File: src/rtl/clock_set_ctrl.sv
// Edit-mode controller for the calendar clock: button-driven field selection, pause and switch controls.
// Optional inactivity timeout back to run mode is built when CLOCK_SET_TIMEOUT_EN is defined.
module clock_set_ctrl #(
    parameter int TIMEOUT_TICKS = 20,
    parameter int TO_W          = 5
) (
    input  logic       clk,
    input  logic       rst_p,
    input  logic       tick_half,
    input  logic       btn_mode,
    input  logic       btn_inc,
    output logic       pause,
    output logic       switch_second,
    output logic       switch_minute,
    output logic       switch_hour,
    output logic       switch_day,
    output logic       switch_month,
    output logic       switch_year,
    output logic [2:0] field_sel,
    output logic       blink
);

    typedef enum logic [2:0] {
        ST_RUN   = 3'd0,
        ST_SEC   = 3'd1,
        ST_MIN   = 3'd2,
        ST_HOUR  = 3'd3,
        ST_DAY   = 3'd4,
        ST_MONTH = 3'd5,
        ST_YEAR  = 3'd6
    } state_t;

    state_t     state_r;
    state_t     state_next_s;
    logic       btn_mode_q_r;
    logic       mode_edge_s;
    logic       inc_lock_r;
    logic       inc_lock_next_s;
    logic       blink_r;
    logic       blink_next_s;
    logic       pause_r;
    logic [5:0] switch_r;
    logic [5:0] switch_next_s;
    logic       timeout_s;

    // Out-of-range parameters elaborate to nothing; the check keeps both parameters referenced in every build.
    if ((TIMEOUT_TICKS < 1) || (TIMEOUT_TICKS > (1 << TO_W))) begin : g_param_range_bad
    end

    assign mode_edge_s = btn_mode & ~btn_mode_q_r;

`ifdef CLOCK_SET_TIMEOUT_EN
    logic [TO_W-1:0] to_cnt_r;

    // Button activity in the same cycle as the final strobe counts as activity, so no timeout then.
    assign timeout_s = (state_r != ST_RUN) & tick_half & ~btn_inc & ~mode_edge_s
                       & (to_cnt_r == TO_W'(TIMEOUT_TICKS - 1));

    // Inactivity counter: counts half-second strobes while editing with no button activity.
    always_ff @(posedge clk) begin
        if (rst_p) begin
            to_cnt_r <= {TO_W{1'b0}};
        end else if ((state_r == ST_RUN) || mode_edge_s || btn_inc || timeout_s) begin
            to_cnt_r <= {TO_W{1'b0}};
        end else if (tick_half) begin
            to_cnt_r <= to_cnt_r + TO_W'(1'b1);
        end else begin
            to_cnt_r <= to_cnt_r;
        end
    end
`else
    assign timeout_s = 1'b0;
`endif

    // Next field: mode edges walk the ring, timeout falls back to run.
    always_comb begin
        state_next_s = state_r;
        if (mode_edge_s) begin
            case (state_r)
                ST_RUN:   state_next_s = ST_SEC;
                ST_SEC:   state_next_s = ST_MIN;
                ST_MIN:   state_next_s = ST_HOUR;
                ST_HOUR:  state_next_s = ST_DAY;
                ST_DAY:   state_next_s = ST_MONTH;
                ST_MONTH: state_next_s = ST_YEAR;
                ST_YEAR:  state_next_s = ST_RUN;
                default:  state_next_s = ST_RUN;
            endcase
        end else if (timeout_s) begin
            state_next_s = ST_RUN;
        end else begin
            state_next_s = state_r;
        end
    end

    // Next lock, blink and switch values; the lock uses its next value so a held increment never edits the new field.
    always_comb begin
        inc_lock_next_s = inc_lock_r;
        blink_next_s    = blink_r;
        switch_next_s   = 6'b000000;

        if (!btn_inc) begin
            inc_lock_next_s = 1'b0;
        end else if (mode_edge_s) begin
            inc_lock_next_s = 1'b1;
        end else begin
            inc_lock_next_s = inc_lock_r;
        end

        if (state_next_s == ST_RUN) begin
            blink_next_s = 1'b0;
        end else if (state_next_s != state_r) begin
            blink_next_s = 1'b1;
        end else if (tick_half) begin
            blink_next_s = ~blink_r;
        end else begin
            blink_next_s = blink_r;
        end

        if (btn_inc && !inc_lock_next_s) begin
            case (state_next_s)
                ST_SEC:   switch_next_s = 6'b000001;
                ST_MIN:   switch_next_s = 6'b000010;
                ST_HOUR:  switch_next_s = 6'b000100;
                ST_DAY:   switch_next_s = 6'b001000;
                ST_MONTH: switch_next_s = 6'b010000;
                ST_YEAR:  switch_next_s = 6'b100000;
                default:  switch_next_s = 6'b000000;
            endcase
        end else begin
            switch_next_s = 6'b000000;
        end
    end

    // Registered state and outputs.
    always_ff @(posedge clk) begin
        if (rst_p) begin
            state_r      <= ST_RUN;
            btn_mode_q_r <= 1'b1;
            inc_lock_r   <= 1'b0;
            blink_r      <= 1'b0;
            pause_r      <= 1'b0;
            switch_r     <= 6'b000000;
        end else begin
            state_r      <= state_next_s;
            btn_mode_q_r <= btn_mode;
            inc_lock_r   <= inc_lock_next_s;
            blink_r      <= blink_next_s;
            pause_r      <= (state_next_s != ST_RUN);
            switch_r     <= switch_next_s;
        end
    end

    assign field_sel     = state_r;
    assign pause         = pause_r;
    assign blink         = blink_r;
    assign switch_second = switch_r[0];
    assign switch_minute = switch_r[1];
    assign switch_hour   = switch_r[2];
    assign switch_day    = switch_r[3];
    assign switch_month  = switch_r[4];
    assign switch_year   = switch_r[5];

endmodule
File: config.mk
export PLATFORM = ihp-sg13g2
export DESIGN_NAME = clock_set_ctrl
export DESIGN_NICKNAME = d
export VERILOG_FILES = /design/src/rtl/clock_set_ctrl.sv
export SDC_FILE = /design/constraint.sdc
export NUM_CORES = 1
export LEC_CHECK = 0
export BUFFER_PORTS_ARGS = -buffer_cell sg13g2_buf_2
export CAP_MARGIN = 20
export CORE_AREA = 25 25 88 91
export DETAILED_ROUTE_END_ITERATION = 10
export DIE_AREA = 0 0 113 116
export PLACE_DENSITY = 0.48
export SYNTH_ARGS = -nofsm -noshare
export SYNTH_HDL_FRONTEND = slang
export SYNTH_SLANG_ARGS = --single-unit
File: constraint.sdc
create_clock -name clk -period 1.8 [get_ports clk]
set_input_delay 0.09 -clock clk [delete_from_list [all_inputs] [get_ports clk]]
set_output_delay 0.09 -clock clk [all_outputs]
set_load 0.05 [all_outputs]
# After elaboration in Yosys (flattened, before gate mapping)
# Cells that the tools add are included.
# word_totals
ff_bits	13
out_inout_bits	11
word_cells	37
# op_classes
n_eq_ne	12
mux	7
bitwise_logic	4
n_reduce_logical	8
# op_table
op	n
case mux 6 bit (6 select lines)	1
case mux 3 bit (6 select lines)	1
equality test 3 bit (second input constant)	5
equality test 3 x 2 -> 1 bit (second input constant)	4
equality test 3 x 1 -> 1 bit (second input constant)	2
logical NOT 3 bit	2
2-to-1 mux 1 bit	4
OR reduction 2 bit	2
2-to-1 mux 3 bit	1
!= test 3 bit	1
inverter 1 bit	3
nonzero test 3 bit	1
nonzero test 2 bit	1
bitwise AND 1 bit	1
logical AND 1 bit	1
logical NOT 1 bit	1

# Depth between registers and ports, before layout
# Gate-level depths: netlist of run 1.
# logic_depth
depth_word	8
ltp_mapped	3

# Worst setup path before layout of run 1
# OpenSTA, ideal clock, no wires.
# synth_timing
kind	register to register
startpoint	register state_r[0] (netlist: field_sel[0])
endpoint	register switch_r[0]
setup_ns	0.131
arrival_ns	0.739
slack_ns	0.929
path_stages_with_launch	4
path_buffers	0
period_less_slack_ns	0.871
path_cell_list	dfrbpq_1 nor2b_1 nand4_1 nor3_1
# synth_via
elab_chain_cells	5
# synth_rtl
element	line	text
start, declared	33	state_t state_r;
start signal, assigned	145	state_r <= state_next_s;
equality test 3 bit, or another cell as far along	79	case (state_r)
case mux 3 bit (6 select lines)	79	
2-to-1 mux 3 bit *	78	if (mode_edge_s) begin
equality test 3 bit, or another cell as far along	121	case (state_next_s)
case mux 6 bit (6 select lines) *	121	
end signal, assigned	150	switch_r <= switch_next_s;
end, declared	42	logic [5:0] switch_r;
# Mark *: on every way between the ends. The rest lies on a longest branch, timed or not.
# A chain may end at the register's enable or synchronous reset.

# Final worst setup path of run 1
# Same ends and word-level chain as after synthesis.

==> metrics.cfg, run 1 <==
[drt]
drt_pass1_iterations=3
antenna_left=0
wl_mm=1.73
drtIter0Drc=25
drc=0
viasPerCell=4.94
avgRoutedWirePerCell_um=20.1
dr_total_vias=425

[sta]
fmax_mhz=1120
finalHoldViolations=0
worst_slew_pin_slew_ns=0.263
fin_setup_tns_ns=0
drv_fanout=0
setup_viol=0
rsz0062_at_grt=no
relSlewSlack_pct=89.5
maxSlewViolCount=0
post-route-min-period_ns=0.892
clock_skew_ns=0.00305
worst_slack_ns=0.908
hold_slack_ns=0.0807
finalCritPeriodShare_pct=49.6

[logic_synthesis]
synth.area.top_cells=dfrbpq_1, a21oi_1, nor2b_1
yosys_warnings=1
syn_area_per_cell_sq_um=19.4
synth_seq_area_share_pct=63.0
synthesis.area_sq_um=1010
synth_area_leader_cell=dfrbpq_1
synth_cell_types=20
ys_seq_elements=13
syn_inst=52
synth_top_area_share_pct=63.0

[setup_path]
arrival_ns=0.93
required_ns=1.84
crit_fanout=7
worstSetupPathType=register to register
endpoint_kind=register
start_kind=register

[finish]
nets=92
drive_gt1_share_pct=25.6
fillers=285
areaGrowthSynthToFinish_pct=27.5
antennaDiodeCount=0
regArea_sq_um=637
multi_input_area_sq_um=345

[min_path]
worstHoldPathType=input port to register

[clock_network]
clk_latency_ns=0.17
cts_root_buffer=buf_2
cts_max_path_buffers=2
htreeDepth=1
numCtsBuffers=3
cts_tree=done
cts_sinks=13
clkTransAtPathRegs_ns=0.07
cts-hold-fix-buffers=0
ctsResizeCount=0
post-cts-setup-buffers=0

[floorplan]
rows=17
die_h_um=116
num_tap_cells=0
die_w_um=113
core_area_sq_um=4010
initial_utilization_pct=25.2
pin_count=16
die_area_sq_um=13100

[grt]
grt_usage_pct=1.89
grt_max_degree=9
antenna_found_initial=0
grt_pass1_wl_mm=2.65
grt_pass1_vias=444
gr-total-overflow=0

[place]
portBuffers=15
place_congestion=0.501
preCtsSetupSlack_ns=0.930
dpl.hpwl_mm=1.42

[run_status]
status=finished clean

[pwr]
power_density_nw_per_um2=401
ir_drop_uv=1220
p_leak_nw=171

[run]
cap_violations=0

power breakdown:
part / switching, mW / internal, mW
logic: 0.0208 / 0.0125
clock network: 0.0559 / 0.0352
registers: 0.00152 / 0.391
Yosys cell counts:
library cell  count
a21oi_1           4
and3_1            2
dfrbpq_1         13
inv_1             4
nand2_1           2
nand2b_1          1
nand2b_2          1
nand3_1           2
nand3b_1          1
nand4_1           2
nor2_1            3
nor2b_1           4
nor2b_2           1
nor3_1            4
nor4_1            1
nor4_2            1
o21ai_1           3
or2_2             1
tiehi             1
xor2_1            1
per-layer routing:
metal   wire length, um  vias to the layer above  track usage [%]
Metal5                0                        -                0
Metal4               14                        0                0
Metal3              832                        4             3.36
Metal2              885                      178             4.29
Metal1                -                      243                -
cell type report:
| cell class | count | share of cell area [%] |
|---|---|---|
| Inverter | 4 | 1.69 |
| Timing Repair Buffer | 18 | 12.3 |
| Sequential cell | 13 | 49.4 |
| Multi-Input combinational cell | 34 | 26.8 |
| Clock inverter | 1 | 0.423 |
| Clock buffer | 3 | 2.11 |
| Tie cell | 13 | 7.32 |
registers in the layout, indices dropped and copies added (netlist names):
register,count
inc_lock_r,1
btn_mode_q_r,1
blink,1
field_sel,3
switch_r,6
pause,1
critical path, stage by stage, from the launching register on:
cell	delay, ns
dfrbpq_1	0.21
buf_1	0.15
nor2b_1	0.16
nand4_1	0.15
nor3_1	0.10
layout by cell type, fill, tap and decap left out, types with 2 or more instances in the layout:
cell / count
nand4_1: 2
tiehi: 13
o21ai_1: 3
dfrbpq_1: 13
a21oi_1: 4
nor2b_1: 4
nor3_1: 4
inv_1: 5
buf_2: 18
nand2_1: 2
and3_1: 2
nor2_1: 3
buf_1: 3
nand3_1: 2
cell families (layout without fill, tap and decap cells):
| kind of cell | after synthesis | in the layout | share of synthesized area, % |
|---|---|---|---|
| simple gates | 26 | 26 | 26.4 |
| other cells | 1 | 13 | 0.718 |
| buf+inv | 4 | 26 | 2.15 |
| flops | 13 | 13 | 63.0 |
| compound gates | 7 | 7 | 6.28 |
| xor+xnor | 1 | 1 | 1.44 |
per-stage QoR:
stage / cell area [sq um] / instances / util (%) / total power [mW]
2_1_floorplan: 1100 / 64 / - / 0.423
3_3_place_gp: 1260 / 82 / 31.3 / 0.434
3_5_place_dp: 1260 / 82 / 31.3 / 0.434
4_1_cts: 1290 / 86 / 32.1 / 0.524
5_1_grt: 1290 / 86 / 32.1 / 0.534
6_report: 1290 / 86 / 32.1 / 0.517
worst paths after layout:
check / startpoint / to / slack [ns] / cells past startpoint
max: field_sel[0] / switch_r[0] / 0.91 / 4
min: rst_p / field_sel[1] / 0.08 / 2
max reg2reg: field_sel[0] / switch_r[0] / 0.91 / 4
min reg2reg: field_sel[0] / field_sel[0] / 0.32 / 2
No activity file was read; power rests on OpenSTA's default activity.
==> run 2: changes to the inputs <==
==> constraint.sdc (replaced) <==
create_clock -name clk -period 0.9 [get_ports clk]
set_input_delay 0.045 -clock clk [delete_from_list [all_inputs] [get_ports clk]]
set_output_delay 0.045 -clock clk [all_outputs]
set_load 0.05 [all_outputs]
==> run 2 against run 1 <==
Against the previous run: clock power rose by 100%; maximum frequency grew 11%; total power is 100% higher; sequential cell count stayed put; via count up 1.6%; first-iteration DRC count down 56%; sequential share of layout area is the same; setup slack worse by 0.81 ns; non-clock buffer count unchanged; critical endpoint unchanged.
==> metrics.cfg, run 2 (synthesized netlist as in run 1, its figures left out) <==
[clock_network]
clkTransAtPathRegs_ns=0.07
clk_latency_ns=0.17
cts_sinks=13
numCtsBuffers=3
cts_root_buffer=buf_2
htreeDepth=1
ctsResizeCount=0
cts_max_path_buffers=2
cts_tree=done
cts-hold-fix-buffers=0
post-cts-setup-buffers=0

[finish]
fillers=270
drive_gt1_share_pct=25.6
largest_register=switch_r
antennaDiodeCount=0
final_common_cell=buf_2
layout_common_cells=buf_2, dfrbpq_1, tiehi
nets=92
largest_reg_flops=6
areaGrowthSynthToFinish_pct=27.5

[setup_path]
max_stage_delay_ns=0.27
start_kind=register
required_ns=0.95
crit_slowest_cell=dfrbpq_1
arrival_ns=0.85
worstSetupPathType=register to register
crit_fanout=7
endpoint_kind=register
r2r-start=field_sel[0]
r2r-end=switch_r[0]
critPathLaunch=field_sel[0]
crit_chain=nor2b_1, nand4_1, nor3_1
rrSetupSlack_ns=0.09
r2r_cells=3

[sta]
fin_setup_tns_ns=0
post-route-min-period_ns=0.806
relSlewSlack_pct=90.2
fmax_mhz=1240
finalCritPeriodShare_pct=89.6
drv_fanout=0
worst_slew_pin_slew_ns=0.246
clock_skew_ns=0.00329
rsz0062_at_grt=no
setup_viol=0
maxSlewViolCount=0
finalHoldViolations=0

[run]
cap_violations=0

[floorplan]
pin_count=16
initial_utilization_pct=25.2
rows=17
die_w_um=113
num_tap_cells=0
die_h_um=116
core_area_sq_um=4010
die_area_sq_um=13100

[pwr]
power_density_nw_per_um2=806
p_leak_nw=174
total_power_mw=1.04
ir_drop_uv=2950

[drt]
drt_pass1_iterations=4
dr_total_vias=432
antenna_left=0
drc=0
avgRoutedWirePerCell_um=21.3
drtIter0Drc=11
viasPerCell=5.02
wl_mm=1.83

[min_path]
min-delay-start=rst_p
worstHoldPathType=input port to register
hold_depth=2
hold-path-endpoint=field_sel[0]

[place]
portBuffers=15
dpl.hpwl_mm=1.46
place_congestion=0.500

[grt]
grt_usage_pct=2.07
gr-total-overflow=0
grt_max_degree=8
grt_pass1_vias=434
grt_pass1_wl_mm=2.79
antenna_found_initial=0

[run_status]
status=finished clean

[run 2: cell counts in the layout (fill, tap and decap cells not counted)]
Identical to the previous run, type by type.
[run 2: metrics by stage]
stage	area [sq um]	setup slack, ns	instances	hold slack, ns	util [%]
floorplan	1100	0.0294	64	0.0977	-
global placement	1260	0.145	82	0.220	31.3
detailed placement	1260	0.126	82	0.223	31.3
CTS	1290	0.0897	86	0.0277	32.1
global route	1290	0.0236	86	0.0238	32.1
finish	1290	0.0939	86	0.0313	32.1
[run 2: power by group]
part | internal (mW) | switching (mW) | total [mW]
clock network | 0.0704 | 0.116 | 0.186
registers | 0.782 | 0.00468 | 0.786
logic | 0.0249 | 0.0405 | 0.0655
total | 0.877 | 0.161 | 1.04
[run 2: per-layer routing]
layer | GRT usage (%) | up-vias | wire, um
Metal5 | 0 | - | 0
Metal4 | 0 | 0 | 40
Metal3 | 3.39 | 12 | 835
Metal2 | 5.06 | 177 | 952
Metal1 | - | 243 | -
[run 2: layout make-up]
type                    count  area (sq um)  area share, %
repair buffers             18           158           12.3
multi-input cells          34           345           26.8
inverters                   4          21.8           1.69
clock buffers               3          27.2           2.11
tie cells                  13          94.3           7.32
flip-flops and latches     13           637           49.4
clock inverters             1          5.44          0.423
[run 2: worst max path at each step]
stage,cells past startpoint,end,slack [ns]
floorplan,3,switch_r[0],0.03
global placement,3,switch_r[0],0.14
CTS,3,switch_r[0],0.09
finish,3,switch_r[0],0.09
detailed placement,3,switch_r[0],0.13
global route,3,switch_r[0],0.02
[run 2: critical path: cells and delay by family, from the launching register on]
family | cells | cell delay [ns]
DFF | 1 | 0.27
and+or+nand+nor | 3 | 0.41
==> run 3: changes to the inputs <==
--- a/config.mk
+++ b/config.mk
@@ -11,6 +11,7 @@
 export DETAILED_ROUTE_END_ITERATION = 10
 export DIE_AREA = 0 0 113 116
 export PLACE_DENSITY = 0.48
+export SETUP_SLACK_MARGIN = 0.2
 export SYNTH_ARGS = -nofsm -noshare
 export SYNTH_HDL_FRONTEND = slang
 export SYNTH_SLANG_ARGS = --single-unit
==> run 3 against run 2 <==
Against the previous run: final area rose by 11%; global-route usage rose by 0.11 points; first-iteration DRC count rose to 3.9 times the previous value.
==> metrics.cfg, run 3 (synthesized netlist as in run 1, its figures left out) <==
[setup_path]
r2r_cells=3
arrival_ns=0.78
endpoint_kind=register
worstSetupPathType=register to register
critPathLaunch=btn_mode_q_r
start_kind=register
crit_fanout=5
r2r-end=switch_r[2]
rrSetupSlack_ns=0.16
cp-endpoint=switch_r[2]
r2r-start=btn_mode_q_r
required_ns=0.94

[floorplan]
core_area_sq_um=4010
die_h_um=116
num_tap_cells=0
die_w_um=113
initial_utilization_pct=25.2
die_area_sq_um=13100
pin_count=16
rows=17

[drt]
wl_mm=1.95
viasPerCell=5.08
dr_total_vias=472
drc=0
wirelength_metal2_mm=1.05
wl_metal3_um=880
drtIter0Drc=43
antenna_left=0
dr_wl_metal4_um=26
avgRoutedWirePerCell_um=21.0
drt_pass1_iterations=4

[place]
preCtsSetupSlack_ns=0.158
place_congestion=0.488
dpl.hpwl_mm=1.52
portBuffers=15

[grt]
gr-total-overflow=0
grt_pass1_vias=472
grt_pass1_wl_mm=3.02
antenna_found_initial=0
grt_max_degree=8
grt_usage_pct=2.18

[finish]
nets=99
largest_reg_flops=6
areaGrowthSynthToFinish_pct=41.1
layout_common_cells=buf_2, tiehi, dfrbpq_1
drive_gt1_share_pct=38.7
final_common_cell=buf_2
largest_register=switch_r
antennaDiodeCount=0
fillers=272

[sta]
finalCritPeriodShare_pct=82.1
post-route-min-period_ns=0.739
worst_slew_pin_slew_ns=0.188
rsz0062_at_grt=yes
setup_viol=0
fin_setup_tns_ns=0
drv_fanout=0
fmax_mhz=1350
clock_skew_ns=0.00474
maxSlewViolCount=0
worst_slack_ns=0.161
finalHoldViolations=0
relSlewSlack_pct=92.5

[pwr]
ir_drop_uv=2470
p_leak_nw=166
power_density_nw_per_um2=741

[clock_network]
cts_tree=done
clkTransAtPathRegs_ns=0.08
cts-hold-fix-buffers=0
cts_max_path_buffers=2
clk_latency_ns=0.18
cts_root_buffer=buf_2
htreeDepth=1
numCtsBuffers=3
cts_sinks=13

[min_path]
worstHoldPathType=input port to register
hold_depth=2

[run_status]
status=finished clean

[run]
cap_violations=0

[run 3: what timing repair did]
action / 4_1_cts / 5_1_grt
setup endpoints to repair: 11 / 13
setup buffers: 2 / 5
endpoints found under the hold margin: 0 / 0
resized for setup: 6 / 7
pin swaps: 6 / 4
[run 3: final cells by class]
type                       count  area (sq um)  share of cell area [%]
clock inverter                 1          5.44                   0.382
multi-input combinational     34           383                    26.8
clock buffer                   3          27.2                    1.91
timing repair buffer          25           250                    17.6
tie                           13          94.3                    6.62
inverter                       4          21.8                    1.53
sequential                    13           644                    45.2
[run 3: stage by stage]
step / util [%] / instances / instance area [sq um] / power [mW] / hold WS (ns)
global placement: 31.6 / 82 / 1270 / 0.870 / 0.220
finish: 35.6 / 93 / 1430 / 1.06 / 0.0261
global route: 35.6 / 93 / 1430 / 1.09 / 0.0186
detailed placement: 31.6 / 82 / 1270 / 0.870 / 0.218
CTS: 33.7 / 88 / 1350 / 1.06 / 0.0200
floorplan: - / 64 / 1110 / 0.848 / 0.0977
[run 3: worst min path at each step]
| stage | startpoint | slack [ns] | to |
|---|---|---|---|
| after floorplan | rst_p | 0.1 | field_sel[0] |
| after global placement | rst_p | 0.22 | field_sel[0] |
| after detailed placement | rst_p | 0.22 | field_sel[0] |
| after CTS | rst_p | 0.02 | field_sel[0] |
| after global routing | rst_p | 0.02 | field_sel[0] |
| final | rst_p | 0.03 | field_sel[0] |
[run 3: critical path: stages (launching register included)]
cell      delay [ns]
dfrbpq_2        0.21
nand2b_2        0.11
nand4_1         0.17
nor3_1          0.12
[run 3: per-layer routing]
| layer | up-vias | global-route usage [%] | part of all wire, % |
|---|---|---|---|
| Metal1 | 257 | - | - |
| Metal2 | 207 | 5.66 | 54 |
| Metal3 | 8 | 3.30 | 45 |
| Metal4 | 0 | 0 | 1.3 |
| Metal5 | - | 0 | 0 |
[run 3: report_power, final]
part | internal (mW) | switching [mW]
logic | 0.0337 | 0.0439
registers | 0.783 | 0.00512
clock network | 0.0705 | 0.120
